**config.mk**
```make
export PLATFORM = asap7
export DESIGN_NAME = mux4_rr_arbiter
export DESIGN_NICKNAME = d
export VERILOG_FILES = /design/src/rtl/mux_arb_pkg.sv /design/src/rtl/rr_pick4.sv /design/src/rtl/mux4_rr_arbiter.sv
export SDC_FILE = /design/constraint.sdc
export NUM_CORES = 1
export LEC_CHECK = 0
export BUFFER_PORTS_ARGS = -buffer_cell BUFx3_ASAP7_75t_R
export CORE_ASPECT_RATIO = 0.8
export CORE_MARGIN = 1.2
export CORE_UTILIZATION = 45
export CORNER = BC
export CTS_CLUSTER_SIZE = 40
export DETAILED_ROUTE_END_ITERATION = 8
export GPL_TIMING_DRIVEN = 0
export PLACE_DENSITY = 0.76
export SYNTH_ARGS = -nofsm -noshare
export SYNTH_HDL_FRONTEND = slang
export SYNTH_SLANG_ARGS = --single-unit
```
**constraint.sdc**
```tcl
# times in ps, capacitances in fF
create_clock -name clk -period 189 [get_ports clk]
set_input_delay 9.45 -clock clk [delete_from_list [all_inputs] [get_ports clk]]
set_output_delay 9.45 -clock clk [all_outputs]
set_load 3 [all_outputs]
```
**src/rtl/mux_arb_pkg.sv**
```systemverilog
// Shared constants, state type and helpers for the 4-source round-robin mux arbiter.
package mux_arb_pkg;

  localparam int N_SRC = 4;
  localparam int SEL_W = 2;

  typedef enum logic {IDLE, GRANT} arb_state_t;

  function automatic logic [N_SRC-1:0] onehot(input logic [SEL_W-1:0] idx);
    logic [N_SRC-1:0] v;
    v      = '0;
    v[idx] = 1'b1;
    return v;
  endfunction

endpackage

```
**src/rtl/rr_pick4.sv**
```systemverilog
// Combinational rotating-priority picker: first set request after 'last',
// optionally skipping one excluded source (the current owner on preemption).
module rr_pick4
  import mux_arb_pkg::*;
(
  input  logic [N_SRC-1:0] req,
  input  logic [SEL_W-1:0] last,
  input  logic             excl_en,
  input  logic [SEL_W-1:0] excl,
  output logic             any,
  output logic [SEL_W-1:0] idx
);

  logic [SEL_W-1:0] cand;

  // Walk from lowest to highest priority so the last hit written wins;
  // offset N_SRC wraps back onto 'last' itself, the lowest priority slot.
  always_comb begin
    any  = 1'b0;
    idx  = last;
    cand = '0;
    for (int k = N_SRC; k >= 1; k--) begin
      cand = last + SEL_W'(k);
      if (req[cand] && !(excl_en && (cand == excl))) begin
        any = 1'b1;
        idx = cand;
      end
    end
  end

endmodule

```
**src/rtl/mux4_rr_arbiter.sv**
```systemverilog
// Round-robin arbiter sharing a 4:1 single-bit select among four requesters,
// with a bounded hold time and a registered copy of the selected data bit.
module mux4_rr_arbiter
  import mux_arb_pkg::*;
#(
  parameter int MAX_HOLD = 4
) (
  input  logic             clk,
  input  logic             rst_n,
  input  logic [N_SRC-1:0] req,
  input  logic [N_SRC-1:0] din,
  output logic [N_SRC-1:0] gnt,
  output logic             s1,
  output logic             s0,
  output logic             y,
  output logic             y_vld
);

  localparam int HOLD_W = $clog2(MAX_HOLD + 1);

  arb_state_t       state;
  logic [SEL_W-1:0] last;
  logic [SEL_W-1:0] sel;
  logic [HOLD_W-1:0] hold_cnt;
  logic             pick_any;
  logic [SEL_W-1:0] pick_idx;
  logic             owner_req;
  logic             at_max;

  // While granted, 'last' is the owner; excluding it makes pick_any mean
  // "someone else is waiting", which serves both release and preemption.
  rr_pick4 u_pick (
    .req     (req),
    .last    (last),
    .excl_en (state == GRANT),
    .excl    (last),
    .any     (pick_any),
    .idx     (pick_idx)
  );

  assign owner_req = req[last];
  assign at_max    = (hold_cnt == HOLD_W'(MAX_HOLD));
  assign s1        = sel[1];
  assign s0        = sel[0];

  always_ff @(posedge clk or negedge rst_n) begin
    if (!rst_n) begin
      state    <= IDLE;
      last     <= SEL_W'(N_SRC - 1);
      hold_cnt <= '0;
      gnt      <= '0;
      sel      <= '0;
      y        <= 1'b0;
      y_vld    <= 1'b0;
    end else begin
      y_vld <= |gnt;
      if (|gnt) y <= din[sel];

      if (state == IDLE) begin
        if (pick_any) begin
          gnt      <= onehot(pick_idx);
          sel      <= pick_idx;
          last     <= pick_idx;
          hold_cnt <= HOLD_W'(1);
          state    <= GRANT;
        end
      end else if (!owner_req) begin
        if (pick_any) begin
          gnt      <= onehot(pick_idx);
          sel      <= pick_idx;
          last     <= pick_idx;
          hold_cnt <= HOLD_W'(1);
        end else begin
          gnt      <= '0;
          hold_cnt <= '0;
          state    <= IDLE;
        end
      end else if (at_max && pick_any) begin
        gnt      <= onehot(pick_idx);
        sel      <= pick_idx;
        last     <= pick_idx;
        hold_cnt <= HOLD_W'(1);
      end else if (!at_max) begin
        hold_cnt <= hold_cnt + HOLD_W'(1);
      end
    end
  end

endmodule

```
Word level (Yosys, flattened, before mapping):

Index checks and enable logic that the tools add are counted.

* input bits: 10
* output and inout port bits: 8
* memory bits (read-only): 0
* bits in writable memories: 0
* flip-flop bits (word level): 14
* memories: 0
* bits in latches: 0

* reduce and logical (&&, ||, !) cells: 17
* magnitude comparators: 7
* shifts and indexed selects: 0
* multiply operators: 0
* muxes and demuxes: 40
* bitwise gates (word level): 0
* divide/modulo/power cells: 0
* add/sub/neg operators: 4
* equality and inequality tests: 6

Operators by type and width (number)
* 2-to-1 mux 2 bit: 10
* 2-to-1 mux 4 bit: 5
* less-than comparator 2 x 3 -> 1 bit, second input constant: 6
* 2-to-1 mux 3 bit: 5
* 2-to-1 mux 1 bit: 14
* binary-select mux 1 bit (select 2 bit): 5
* logical AND 1 bit: 9
* equality test 2 bit: 3
* adder 2 bit, second input constant: 2
* logical NOT 1 bit: 4
* != test 4 bit, second input constant: 1
* AND reduction 2 bit: 2
* OR reduction 4 bit: 1
* adder 3 x 1 -> 3 bit, second input constant: 1
* equality test 3 bit, second input constant: 1
* != test 3 bit, second input constant: 1
* adder 2 x 1 -> 2 bit, second input constant: 1
* demux 1 bit (select 2 bit): 1
* greater-or-equal comparator 2 x 1 -> 1 bit, second input constant: 1
* nonzero test 2 bit: 1

Longest topological paths before layout:

Gate-level depths: netlist (run 1).

* word-level depth: 15
* gate-level depth with buffers: 8
* mapped depth without buffers: 6

Modules after synthesis:

From an unflattened synthesis (run 1), not the netlist that was laid out.

* cell total of the unflattened synthesis: 139
* area total of the unflattened synthesis: 18.181 um^2

Modules (own cells, without submodules)
* mux4_rr_arbiter: cells an instance 92, area an instance 13.093 um^2, seq. area each 5.307 um^2, times used 1
* rr_pick4: cells an instance 47, area an instance 5.088 um^2, seq. area each 0.000 um^2, times used 1

Worst setup path after synthesis (run 1):

OpenSTA, ideal clock, no wires.

* kind: reg-to-reg
* start point: register last[1]
* end point: register sel[0]
* library setup time: 14.6 ps
* stages on the path, launching flop included: 8
* slack: -20.7 ps
* data arrival time: 195.1 ps
* path buffers: 1
* cells stage by stage: DFFASRHQNx1 -> INVx1 -> OA211x2 -> OR3x2 -> AO21x2 -> BUFx6f -> NAND2x1 -> OA21x2

* word-level cells in the longest chain between the ends: 11

Ends and longest elaborated chain
* start, declared: RTL line mux4_rr_arbiter.sv:22 `logic [SEL_W-1:0] last;`
* start signal, assigned: RTL line mux4_rr_arbiter.sv:49 `last <= SEL_W'(N_SRC - 1);`
* start signal, assigned: RTL line mux4_rr_arbiter.sv:63 `last <= pick_idx;`
* start signal, assigned: RTL line mux4_rr_arbiter.sv:71 `last <= pick_idx;`
* adder 2 bit: RTL line rr_pick4.sv:23 `cand = last + SEL_W'(k);`
* equality test 2 bit: RTL line rr_pick4.sv:24 `if (req[cand] && !(excl_en && (cand == excl))) begin`
* logical AND 1 bit: RTL line rr_pick4.sv:24
* logical NOT 1 bit: RTL line rr_pick4.sv:24
* logical AND 1 bit: RTL line rr_pick4.sv:24
* 2-to-1 mux 2 bit or 2-to-1 mux 1 bit (tied branches) (3 in a row): RTL line rr_pick4.sv:24
* 2-to-1 mux 2 bit, on equally long branches: RTL line mux4_rr_arbiter.sv:60, mux4_rr_arbiter.sv:68, mux4_rr_arbiter.sv:78
* 2-to-1 mux 2 bit: RTL line mux4_rr_arbiter.sv:67 `end else if (!owner_req) begin`
* 2-to-1 mux 2 bit: RTL line mux4_rr_arbiter.sv:59 `if (state == IDLE) begin`
* end signal, assigned: RTL line mux4_rr_arbiter.sv:62 `sel <= pick_idx;`
* end signal, assigned: RTL line mux4_rr_arbiter.sv:70 `sel <= pick_idx;`
* end signal, assigned: RTL line mux4_rr_arbiter.sv:80 `sel <= pick_idx;`
* end, declared: RTL line mux4_rr_arbiter.sv:23 `logic [SEL_W-1:0] sel;`

Parallel ways exist; a longest one is shown, timed or not. The select of a mux whose other input is x is not followed.
A chain may end at the register's enable or synchronous reset.

Worst setup path in the final report (run 1):

* start point: register last[1]
* end point: register gnt[2]

* word-level cells in the longest chain between the ends: 15

Ends and longest elaborated chain
* adder 2 bit: RTL line rr_pick4.sv:23
* equality test 2 bit: RTL line rr_pick4.sv:24
* logical AND 1 bit: RTL line rr_pick4.sv:24
* logical NOT 1 bit: RTL line rr_pick4.sv:24
* logical AND 1 bit: RTL line rr_pick4.sv:24
* 2-to-1 mux 2 bit (3 in a row): RTL line rr_pick4.sv:24
* less-than comparator 2 x 3 -> 1 bit (implied by the code) or greater-or-equal comparator 2 x 1 -> 1 bit (tied branches): RTL line mux_arb_pkg.sv:12 `v[idx] = 1'b1;`
* logical AND 1 bit (implied by the code): RTL line mux_arb_pkg.sv:12
* 2-to-1 mux 1 bit (implied by the code): RTL line mux_arb_pkg.sv:12
* demux 1 bit (select 2 bit): RTL line mux_arb_pkg.sv:12
* 2-to-1 mux 4 bit, on equally long branches: RTL line mux4_rr_arbiter.sv:68, mux4_rr_arbiter.sv:78
* 2-to-1 mux 4 bit: RTL line mux4_rr_arbiter.sv:67
* 2-to-1 mux 4 bit: RTL line mux4_rr_arbiter.sv:59
* end signal, assigned: RTL line mux4_rr_arbiter.sv:61 `gnt <= onehot(pick_idx);`
* end signal, assigned: RTL line mux4_rr_arbiter.sv:69 `gnt <= onehot(pick_idx);`
* end signal, assigned: RTL line mux4_rr_arbiter.sv:79 `gnt <= onehot(pick_idx);`
* end, declared: RTL line mux4_rr_arbiter.sv:12 `output logic [N_SRC-1:0] gnt,`

Parallel ways exist; a longest one is shown, timed or not. The select of a mux whose other input is x is not followed.

==> results of run 1 <==
layout make-up:
class	count	area, µm²
Tap cell	34	0.991
Clock buffer	4	0.394
Fill cell	163	9.77
Tie cell	14	0.612
Timing Repair Buffer	27	2.32
Multi-Input combinational cell	60	6.56
Sequential cell	14	5.31
Buffer	3	0.408
Inverter	20	0.904
cell usage after synthesis:
cell	number	area share [%]
INVx1	20	6.7
DFFASRHQNx1	14	41
AO21x1	7	4.7
NAND2x1	7	4.7
OA211x2	6	5.4
OA21x2	6	4.7
AND2x2	4	2.7
AND4x1	3	2.3
AO21x2	3	2.3
AND4x2	2	1.8
AOI21x1	2	1.8
BUFx6f	2	2.2
OAI22x1	2	2.2
OR2x2	2	1.3
OR3x1	2	1.3
OR3x2	2	1.6
OR5x1	2	1.8
AND3x1	1	0.67
AO22x1	1	1.0
AOI221x1	1	1.6
BUFx4f	1	0.89
NAND2x2	1	1.1
NOR2x1	1	0.67
OA22x2	1	1.1
OA31x2	1	1.7
OAI21x1	1	0.89
OR4x1	1	0.78
TIEHIx1	1	0.33
XNOR2x2	1	1.2
repair_timing:
item	4_1_cts	5_1_grt
endpoints found under the setup margin	9	10
setup buffers	7	0
gates resized for setup	2	0
cloned	1	0
pin swaps	2	5
endpoints found under the hold margin	14	0
hold buffers	2	0
per-layer routing:
layer	share of wire, %	global-route usage, %	vias to the layer above
M7	0	0	-
M6	0	0	0
M5	5.2	1.83	0
M4	7.6	2.30	18
M3	51	12.3	56
M2	36	11.0	540
M1	-	-	410
critical path, cell delays in order (launching register included):
cell	delay [ps]
DFFASRHQNx1	58
OR5x1	33
OA31x2	20
OA21x2	14
AO21x2	22
BUFx6f	17
NAND2x2	10
AO21x2	16
state kept, by name, summed over array words and instances, names as in the netlist:
register,count
hold_cnt,3
last,2
sel,2
gnt,4
state,1
y_vld,1
y,1
kinds of logic (layout without fill, tap and decap cells):
| family | Yosys count | in the layout | synth area share (%) |
|---|---|---|---|
| buf+inv | 23 | 54 | 9.81 |
| compound gates | 31 | 31 | 27.3 |
| xor+xnor | 1 | 1 | 1.23 |
| simple gates | 28 | 28 | 20.7 |
| other cells | 1 | 14 | 0.334 |
| flops | 14 | 14 | 40.6 |
worst min-delay path by stage:
stage / startpoint / slack, ps / endpoint
final: rst_n / 2 / y
after detailed placement: rst_n / 14 / y
after CTS: rst_n / 3 / y
after global routing: rst_n / 2 / y
after global placement: rst_n / 14 / y
after floorplan: rst_n / -16 / last[0]
cell usage in the layout (no fill, tap or decap), types with 2 or more instances in the layout:
cell type / count
NAND2x1: 5
BUFx6f: 2
OAI22x1: 2
AO21x1: 7
AND4x2: 2
AND4x1: 3
BUFx2: 6
OR2x2: 2
BUFx3: 24
INVx1: 18
AO21x2: 3
OR3x1: 2
DFFASRHQNx1: 14
TIEHIx1: 14
AOI21x1: 2
INVx2: 2
NAND2x2: 3
OA211x2: 6
OA21x2: 6
AND2x2: 4
OR3x2: 2
OR5x1: 2
stage by stage:
stage	hold WS (ps)	TNS (ps)	util (%)	instance area, µm²
after CTS	2.94	-98.1	64.2	17.5
after global routing	1.61	-169	64.2	17.5
after global placement	13.8	-181	59.4	16.2
final	2.38	-125	64.2	17.5
after floorplan	-16.3	-95.8	-	13.7
after detailed placement	13.8	-184	59.4	16.2
power breakdown:
part	internal, mW	leakage (nW)	switching [mW]
sequential	0.181	1.63	0.0476
combinational	0.302	7.20	0.247
clock	0.0451	0.283	0.0362
==> impl_metrics.csv, run 1 <==
group,metric,value,unit
timing,finalHoldViolCount,0,
clock_network,clockBufferDepth,2,
worst_setup_path,r2r-start,"last[1]",
drt,wl_per_cell,1.41,µm
drt,wl_m2,89,µm
grt,grt_pass1_vias,991,
floorplanning,initial_core_util,48.0,%
clock_network,cts_tree,"built",
final_layout,area_delta_synth_final,33.8,%
final_layout,layout-drive-gt1-share,47.2,%
timing,max-slew-margin-rel,84.8,%
grt,grt_overflow,0,
floorplanning,die_w,8.43,µm
floorplanning,dieArea,60.9,µm²
floorplanning,die_h,7.22,µm
drt,drt_wl_total,249,µm
final_layout,num_antenna_cells,0,
timing,setup_viol,10,
status,status,"finished with violations",
clock_network,cts_buffers,3,
timing,rsz0062_at_grt,"yes",
worst_setup_path,worstSetupPathType,"register to register",
clock_network,clock_latency,31,ps
worst_setup_path,endpoint,"gnt[2]",
worst_setup_path,crit_fanout,6,
logic_synthesis,ys_ff_latch,14,
timing,worst_pin_slew,48.6,ps
worst_setup_path,rrSetupSlack,-15,ps
drt,drtIter0Drc,17,
clock_network,clock_sinks,14,
drt,final_antenna_net_count,0,
floorplanning,rows,17,
drt,viasPerCell,5.82,
timing,layout_setup_ws,-14.9,ps
grt,grt_pass1_wl,428,µm
power_and_ir_drop,total_leakage_power,9.11,nW
logic_synthesis,syn-cell-area,13.1,µm²
drt,vias,1024,
drt,route.m4.wl,19,µm
clock_network,clk_pin_slew,19,ps
placed_design,io_buffers,17,
final_layout,fin_nets,153,
grt,grt_max_degree,15,
worst_setup_path,worstSetupEndpointType,"register",
worst_hold_path,min_path_type,"input pin to asynchronous set/reset pin",
drt,drtPass1Iterations,2,
power_and_ir_drop,ir_drop,0.00800,V
clock_network,htree_levels,1,
floorplanning,core_area,27.3,µm²
drt,m3_length,127,µm
logic_synthesis,syn_area_per_cell,0.133,µm²
timing,drv_slew,0,
worst_setup_path,crit_start,"last[1]",
worst_setup_path,cp-start-kind,"register",
power_and_ir_drop,p_per_area,49100,mW/mm²
drt,drc,0,
logic_synthesis,syn-instance-count,98,
power_and_ir_drop,finalPower,0.859,mW
timing,fmax,4.90,GHz
placed_design,place_hpwl,194,µm
logic_synthesis,yosysSeqAreaShare,40.6,%
worst_setup_path,cp.required,208,ps
timing,finalCritPeriodShare,108,%
worst_setup_path,regToRegEndpoint,"gnt[2]",
worst_setup_path,reg2reg_depth,7,
worst_setup_path,cp.arrival,223,ps
clock_network,root_buffer,"BUFx2",
status,violations,"negative setup slack",
floorplanning,io_pins,18,
timing,min_period,204,ps
timing,fin_worst_skew,2.00,ps
run,cap_violations,0,
final_layout,instances_no_fill,176,
placed_design,dp_slack,-23.8,ps
placed_design,place_congestion,0.476,
logic_synthesis,ys_types,29,
logic_synthesis,yosys_warnings,1,
grt,grtUsageTotal,5.65,%
placed_design,place_inst,162,
Power figures use the tool's default switching activity.
==> run 2, diff against run 1 <==
--- a/config.mk
+++ b/config.mk
@@ -5,15 +5,15 @@
 export SDC_FILE = /design/constraint.sdc
 export NUM_CORES = 1
 export LEC_CHECK = 0
-export BUFFER_PORTS_ARGS = -buffer_cell BUFx3_ASAP7_75t_R
 export CORE_ASPECT_RATIO = 0.8
 export CORE_MARGIN = 1.2
 export CORE_UTILIZATION = 45
 export CORNER = BC
 export CTS_CLUSTER_SIZE = 40
 export DETAILED_ROUTE_END_ITERATION = 8
+export DONT_BUFFER_PORTS = 1
 export GPL_TIMING_DRIVEN = 0
-export PLACE_DENSITY = 0.76
+export PLACE_DENSITY = 0.7
 export SYNTH_ARGS = -nofsm -noshare
 export SYNTH_HDL_FRONTEND = slang
 export SYNTH_SLANG_ARGS = --single-unit
==> impl_metrics.csv, run 2 (synthesized netlist as in run 1, its figures left out) <==
group,metric,value,unit
final_layout,num_antenna_cells,0,
worst_setup_path,cp.arrival,222,ps
floorplanning,dieArea,60.9,µm²
worst_setup_path,crit_start,"last[1]",
placed_design,place_hpwl,175,µm
timing,fmax,4.92,GHz
power_and_ir_drop,power.share.sequential,27.5,%
drt,viasPerCell,6.09,
worst_setup_path,r2r-start,"last[1]",
final_layout,area_delta_synth_final,23.7,%
timing,setup_viol,10,
grt,grt_overflow,0,
grt,grt_max_degree,15,
worst_setup_path,cp.required,208,ps
final_layout,largest-register,"gnt",
worst_setup_path,reg2reg_depth,8,
timing,finalSetupTns,-120,ps
power_and_ir_drop,p_switching,0.318,mW
final_layout,largestRegisters,"gnt: 4 flops, hold_cnt: 3 flops",
power_and_ir_drop,p_per_area,50700,mW/mm²
status,status,"finished with violations",
worst_hold_path,min_path_type,"input pin to asynchronous set/reset pin",
drt,drc,0,
drt,wl_per_cell,1.48,µm
clock_network,clock_sinks,14,
timing,worst_pin_slew,46.6,ps
placed_design,dp_slack,-24.1,ps
clock_network,cts_buffers,3,
power_and_ir_drop,p_comb_share,62.5,%
drt,drtPass1Iterations,2,
grt,grtUsageTotal,5.50,%
run,cap_violations,0,
power_and_ir_drop,p_clk_share,9.9,%
power_and_ir_drop,power.internal,0.502,mW
floorplanning,initial_core_util,48.0,%
worst_setup_path,rrSetupSlack,-14,ps
floorplanning,core_area,27.3,µm²
timing,min_period,203,ps
status,violations,"negative setup slack",
floorplanning,die_w,8.43,µm
worst_setup_path,regToRegEndpoint,"gnt[2]",
worst_setup_path,worstSetupEndpointType,"register",
power_and_ir_drop,total_leakage_power,8.06,nW
timing,drv_slew,0,
power_and_ir_drop,netSwitchingFraction,38.8,%
timing,finalHoldViolCount,0,
final_layout,largest_reg_flops,4,
final_layout,final_util,59.4,%
clock_network,clockBufferDepth,2,
drt,final_antenna_net_count,0,
placed_design,place_inst,145,
final_layout,instances_no_fill,161,
timing,rsz0062_at_grt,"yes",
timing,fin_worst_skew,1.89,ps
floorplanning,io_pins,18,
clock_network,clock_latency,31,ps
final_layout,layout-drive-gt1-share,40.2,%
floorplanning,rows,17,
power_and_ir_drop,finalPower,0.820,mW
drt,m3_length,109,µm
placed_design,io_buffers,0,
clock_network,clk_pin_slew,18,ps
timing,finalCritPeriodShare,108,%
final_layout,fin_nets,138,
grt,grt_pass1_vias,927,
drt,vias,981,
placed_design,place_congestion,0.478,
worst_setup_path,worstSetupPathType,"register to register",
clock_network,cts_tree,"built",
floorplanning,die_h,7.22,µm
drt,route.m4.wl,27,µm
final_layout,final_common_cell,"INVx1",
final_layout,fillerInstances,149,
drt,wl_m2,90,µm
worst_setup_path,crit_fanout,5,
grt,grt_pass1_wl,416,µm
clock_network,htree_levels,1,
power_and_ir_drop,ir_drop,0.00966,V
worst_setup_path,cp-start-kind,"register",
timing,layout_setup_ws,-14.3,ps
clock_network,root_buffer,"BUFx2",
drt,drt_wl_total,239,µm
timing,max-slew-margin-rel,85.4,%
final_layout,most-common-layout-cells,"18 x INVx1, 14 x DFFASRHQNx1, 14 x TIEHIx1, 8 x BUFx3, 7 x AO21x1",
drt,drtIter0Drc,3,
## run 2: power by group through the flow
| stage | logic [mW] | registers [mW] | clock network, mW |
|---|---|---|---|
| global route | 0.540 | 0.230 | 0.0866 |
| finish | 0.513 | 0.226 | 0.0813 |
| detailed placement | 0.436 | 0.233 | 0 |
| CTS | 0.512 | 0.226 | 0.0828 |
| global placement | 0.432 | 0.232 | 0 |
| floorplan | 0.409 | 0.227 | 0 |
## run 2: timing repair
action,4_1_cts,5_1_grt
pin swaps,7,0
hold buffers,3,0
endpoints found under the setup margin,9,10
gates cloned,1,0
resized for setup,2,1
hold endpoints to repair,14,0
setup buffers,8,0
## run 2: per-layer routing
metal | vias up | GRT usage (%) | share of wire [%]
M2 | 524 | 11.9 | 38
M5 | 0 | 1.69 | 5.0
M4 | 16 | 2.65 | 11
M1 | 380 | - | -
M3 | 61 | 10.7 | 46
M7 | - | 0 | 0
M6 | 0 | 0 | 0
## run 2: metrics by stage
stage | hold WS, ps | cell area, µm²
after floorplan | -16.3 | 13.7
after global placement | -12.4 | 14.7
after detailed placement | -12.7 | 14.7
after CTS | 3.61 | 16.2
after global routing | 4.12 | 16.2
final | 4.26 | 16.2
## run 2: how the worst max path moves through the flow
| stage | endpoint | slack, ps | cells past startpoint |
|---|---|---|---|
| after floorplan | gnt[2] | -13 | 7 |
| after global routing | gnt[2] | -20 | 8 |
| after CTS | gnt[2] | -14 | 8 |
| after detailed placement | gnt[2] | -24 | 7 |
| after global placement | gnt[1] | -23 | 7 |
| final | gnt[2] | -14 | 8 |
## run 2: critical path, stage by stage (launching register included)
cell	delay [ps]
DFFASRHQNx1	53
BUFx3	20
OR3x1	20
OA31x2	17
OA21x2	14
AO21x2	22
BUFx6f	18
NAND2x2	10
AO21x2	16
## run 2: cell type report
cell class | count | area [µm²] | area share [%]
buffer | 3 | 0.408 | 2.52
clock buffer | 4 | 0.394 | 2.43
inverter | 20 | 0.904 | 5.59
multi-input combinational | 60 | 6.50 | 40.2
sequential | 14 | 5.31 | 32.8
tap | 34 | 0.991 | 6.13
tie | 14 | 0.612 | 3.78
timing repair buffer | 12 | 1.06 | 6.58
==> run 3, diff against run 2 <==
--- a/config.mk
+++ b/config.mk
@@ -6,14 +6,14 @@
 export NUM_CORES = 1
 export LEC_CHECK = 0
 export CORE_ASPECT_RATIO = 0.8
-export CORE_MARGIN = 1.2
+export CORE_MARGIN = 1
 export CORE_UTILIZATION = 45
 export CORNER = BC
 export CTS_CLUSTER_SIZE = 40
 export DETAILED_ROUTE_END_ITERATION = 8
 export DONT_BUFFER_PORTS = 1
 export GPL_TIMING_DRIVEN = 0
-export PLACE_DENSITY = 0.7
+export PLACE_DENSITY = 0.68
 export SYNTH_ARGS = -nofsm -noshare
 export SYNTH_HDL_FRONTEND = slang
 export SYNTH_SLANG_ARGS = --single-unit
==> constraint.sdc (replaced) <==
# times in ps, capacitances in fF
create_clock -name clk -period 195 [get_ports clk]
set_input_delay 9.75 -clock clk [delete_from_list [all_inputs] [get_ports clk]]
set_output_delay 9.75 -clock clk [all_outputs]
set_load 3 [all_outputs]
==> impl_metrics.csv, run 3 (synthesized netlist as in run 1, its figures left out) <==
group,metric,value,unit
worst_setup_path,endpoint,"gnt[2]",
floorplanning,io_pins,18,
grt,grt_pass1_wl,400,µm
drt,m3_length,109,µm
timing,fin_worst_skew,2.43,ps
worst_setup_path,cp_top_family,"compound AO/OA/AOI/OAI gates",
final_layout,fillerInstances,158,
worst_setup_path,crit_cells,8,
placed_design,place_congestion,0.471,
grt,grt_overflow,0,
worst_setup_path,cp-start-kind,"register",
drt,drc,0,
drt,final_antenna_net_count,0,
worst_setup_path,reg2reg_depth,8,
drt,drtPass1Iterations,2,
power_and_ir_drop,ir_drop,0.00850,V
final_layout,final_common_cell,"INVx1",
clock_network,cts_buffers,3,
worst_hold_path,min_path_type,"input pin to register",
timing,worst_pin_slew,46.5,ps
worst_setup_path,regToRegEndpoint,"gnt[2]",
placed_design,place_inst,145,
drt,drtIter0Drc,9,
worst_setup_path,cp.arrival,227,ps
drt,wl_m2,94,µm
worst_setup_path,rrSetupSlack,-14,ps
worst_setup_path,worstSetupPathType,"register to register",
worst_setup_path,cp.required,213,ps
worst_setup_path,crit_fanout,5,
floorplanning,rows,17,
placed_design,io_buffers,0,
status,violations,"negative setup slack",
timing,setup_viol,10,
timing,max-slew-margin-rel,85.5,%
drt,wl_per_cell,1.51,µm
grt,grt_pass1_vias,941,
clock_network,cts_tree,"built",
final_layout,layout-drive-gt1-share,38.9,%
power_and_ir_drop,total_leakage_power,7.98,nW
worst_setup_path,r2r-start,"last[1]",
final_layout,most-common-layout-cells,"19 x INVx1, 14 x DFFASRHQNx1, 14 x TIEHIx1, 7 x AO21x1, 7 x BUFx3",
timing,drv_slew,0,
timing,fmax,4.78,GHz
final_layout,instances_no_fill,160,
clock_network,htree_levels,1,
clock_network,clk_pin_slew,19,ps
worst_setup_path,cpPeakStageDelay,55,ps
timing,finalCritPeriodShare,107,%
placed_design,place_hpwl,182,µm
clock_network,clock_sinks,14,
timing,rsz0062_at_grt,"yes",
drt,drt_wl_total,241,µm
drt,viasPerCell,5.94,
floorplanning,dieArea,54.8,µm²
grt,grt_max_degree,15,
clock_network,root_buffer,"BUFx2",
floorplanning,die_h,6.82,µm
drt,route.m4.wl,23,µm
timing,min_period,209,ps
worst_setup_path,timing.critical_path.mode_cell,"AO21x2",
floorplanning,die_w,8.03,µm
timing,finalHoldViolCount,0,
power_and_ir_drop,p_per_area,49000,mW/mm²
grt,grtUsageTotal,5.78,%
final_layout,largest-register,"gnt",
run,cap_violations,0,
power_and_ir_drop,finalPower,0.787,mW
worst_setup_path,cpMaxStageDelayCell,"DFFASRHQNx1",
status,status,"finished with violations",
floorplanning,initial_core_util,47.5,%
clock_network,clock_latency,31,ps
drt,vias,950,
worst_setup_path,crit_start,"last[1]",
final_layout,largest_reg_flops,4,
final_layout,largestRegisters,"gnt: 4 flops, hold_cnt: 3 flops",
final_layout,area_delta_synth_final,23.0,%
timing,layout_setup_ws,-14.4,ps
final_layout,fin_nets,137,
worst_setup_path,crit_buf_inv,2,
clock_network,clockBufferDepth,2,
worst_setup_path,worstSetupEndpointType,"register",
worst_setup_path,path_cells,"BUFx3, OR3x1, OA31x2, OA21x2, AO21x2, BUFx6f, NAND2x2, AO21x2",
final_layout,num_antenna_cells,0,
floorplanning,core_area,27.5,µm²
-- run 3: cell types whose count changed in the layout (fill, tap and decap cells not counted), sizes merged --
cell	change
BUF	-1
-- run 3: stage by stage --
| step | TNS [ps] | setup slack, ps | util, % | hold slack (ps) | cell area, µm² |
|---|---|---|---|---|---|
| after floorplan | -47.8 | -7.29 | - | -16.0 | 13.7 |
| after global placement | -121 | -16.2 | 53.5 | -10.6 | 14.7 |
| after detailed placement | -134 | -18.1 | 53.5 | -10.8 | 14.7 |
| after CTS | -89.8 | -12.0 | 58.5 | 4.60 | 16.1 |
| after global routing | -140 | -18.0 | 58.5 | 4.73 | 16.1 |
| final | -110 | -14.4 | 58.5 | 4.92 | 16.1 |
-- run 3: layer usage --
layer | global-route usage (%) | vias up | part of all wire [%]
M1 | - | 378 | -
M2 | 11.9 | 505 | 39
M3 | 12.1 | 57 | 45
M4 | 2.96 | 10 | 9.5
M5 | 1.20 | 0 | 5.4
M6 | 0 | 0 | 0
M7 | 0 | - | 0
-- run 3: repair_timing --
item | CTS | global route
setup endpoints to repair | 9 | 10
gates resized for setup | 2 | 0
hold endpoints to repair | 14 | 0
gates cloned | 1 | 0
setup buffers | 7 | 0
hold buffers | 3 | 0
pin swaps | 10 | 0
-- run 3: how the worst min path moves through the flow --
| stage | startpoint | to | slack, ps | cells past startpoint |
|---|---|---|---|---|
| after global routing | req[3] | state | 5 | 2 |
| after CTS | req[3] | state | 5 | 2 |
| after detailed placement | rst_n | last[1] | -11 | 0 |
| final | req[3] | state | 5 | 2 |
| after global placement | rst_n | last[1] | -11 | 0 |
| after floorplan | rst_n | last[0] | -16 | 0 |
-- run 3: where the power goes --
| group | total, mW | switching [mW] | internal, mW | leakage, nW |
|---|---|---|---|---|
| Sequential | 0.220 | 0.0444 | 0.175 | 1.63 |
| Combinational | 0.489 | 0.226 | 0.263 | 6.07 |
| Clock | 0.0786 | 0.0349 | 0.0437 | 0.283 |
| Total | 0.787 | 0.305 | 0.482 | 7.98 |
-- run 3: area by class of cell --
type                            instances  area, µm²  area share (%)
Inverter                               20      0.889            5.53
Tap cell                               34      0.991            6.17
Tie cell                               14      0.612            3.81
Sequential cell                        14       5.31            33.0
Clock buffer                            4      0.394            2.45
Timing Repair Buffer                   11      0.977            6.07
Buffer                                  3      0.408            2.54
Multi-Input combinational cell         60       6.50            40.4
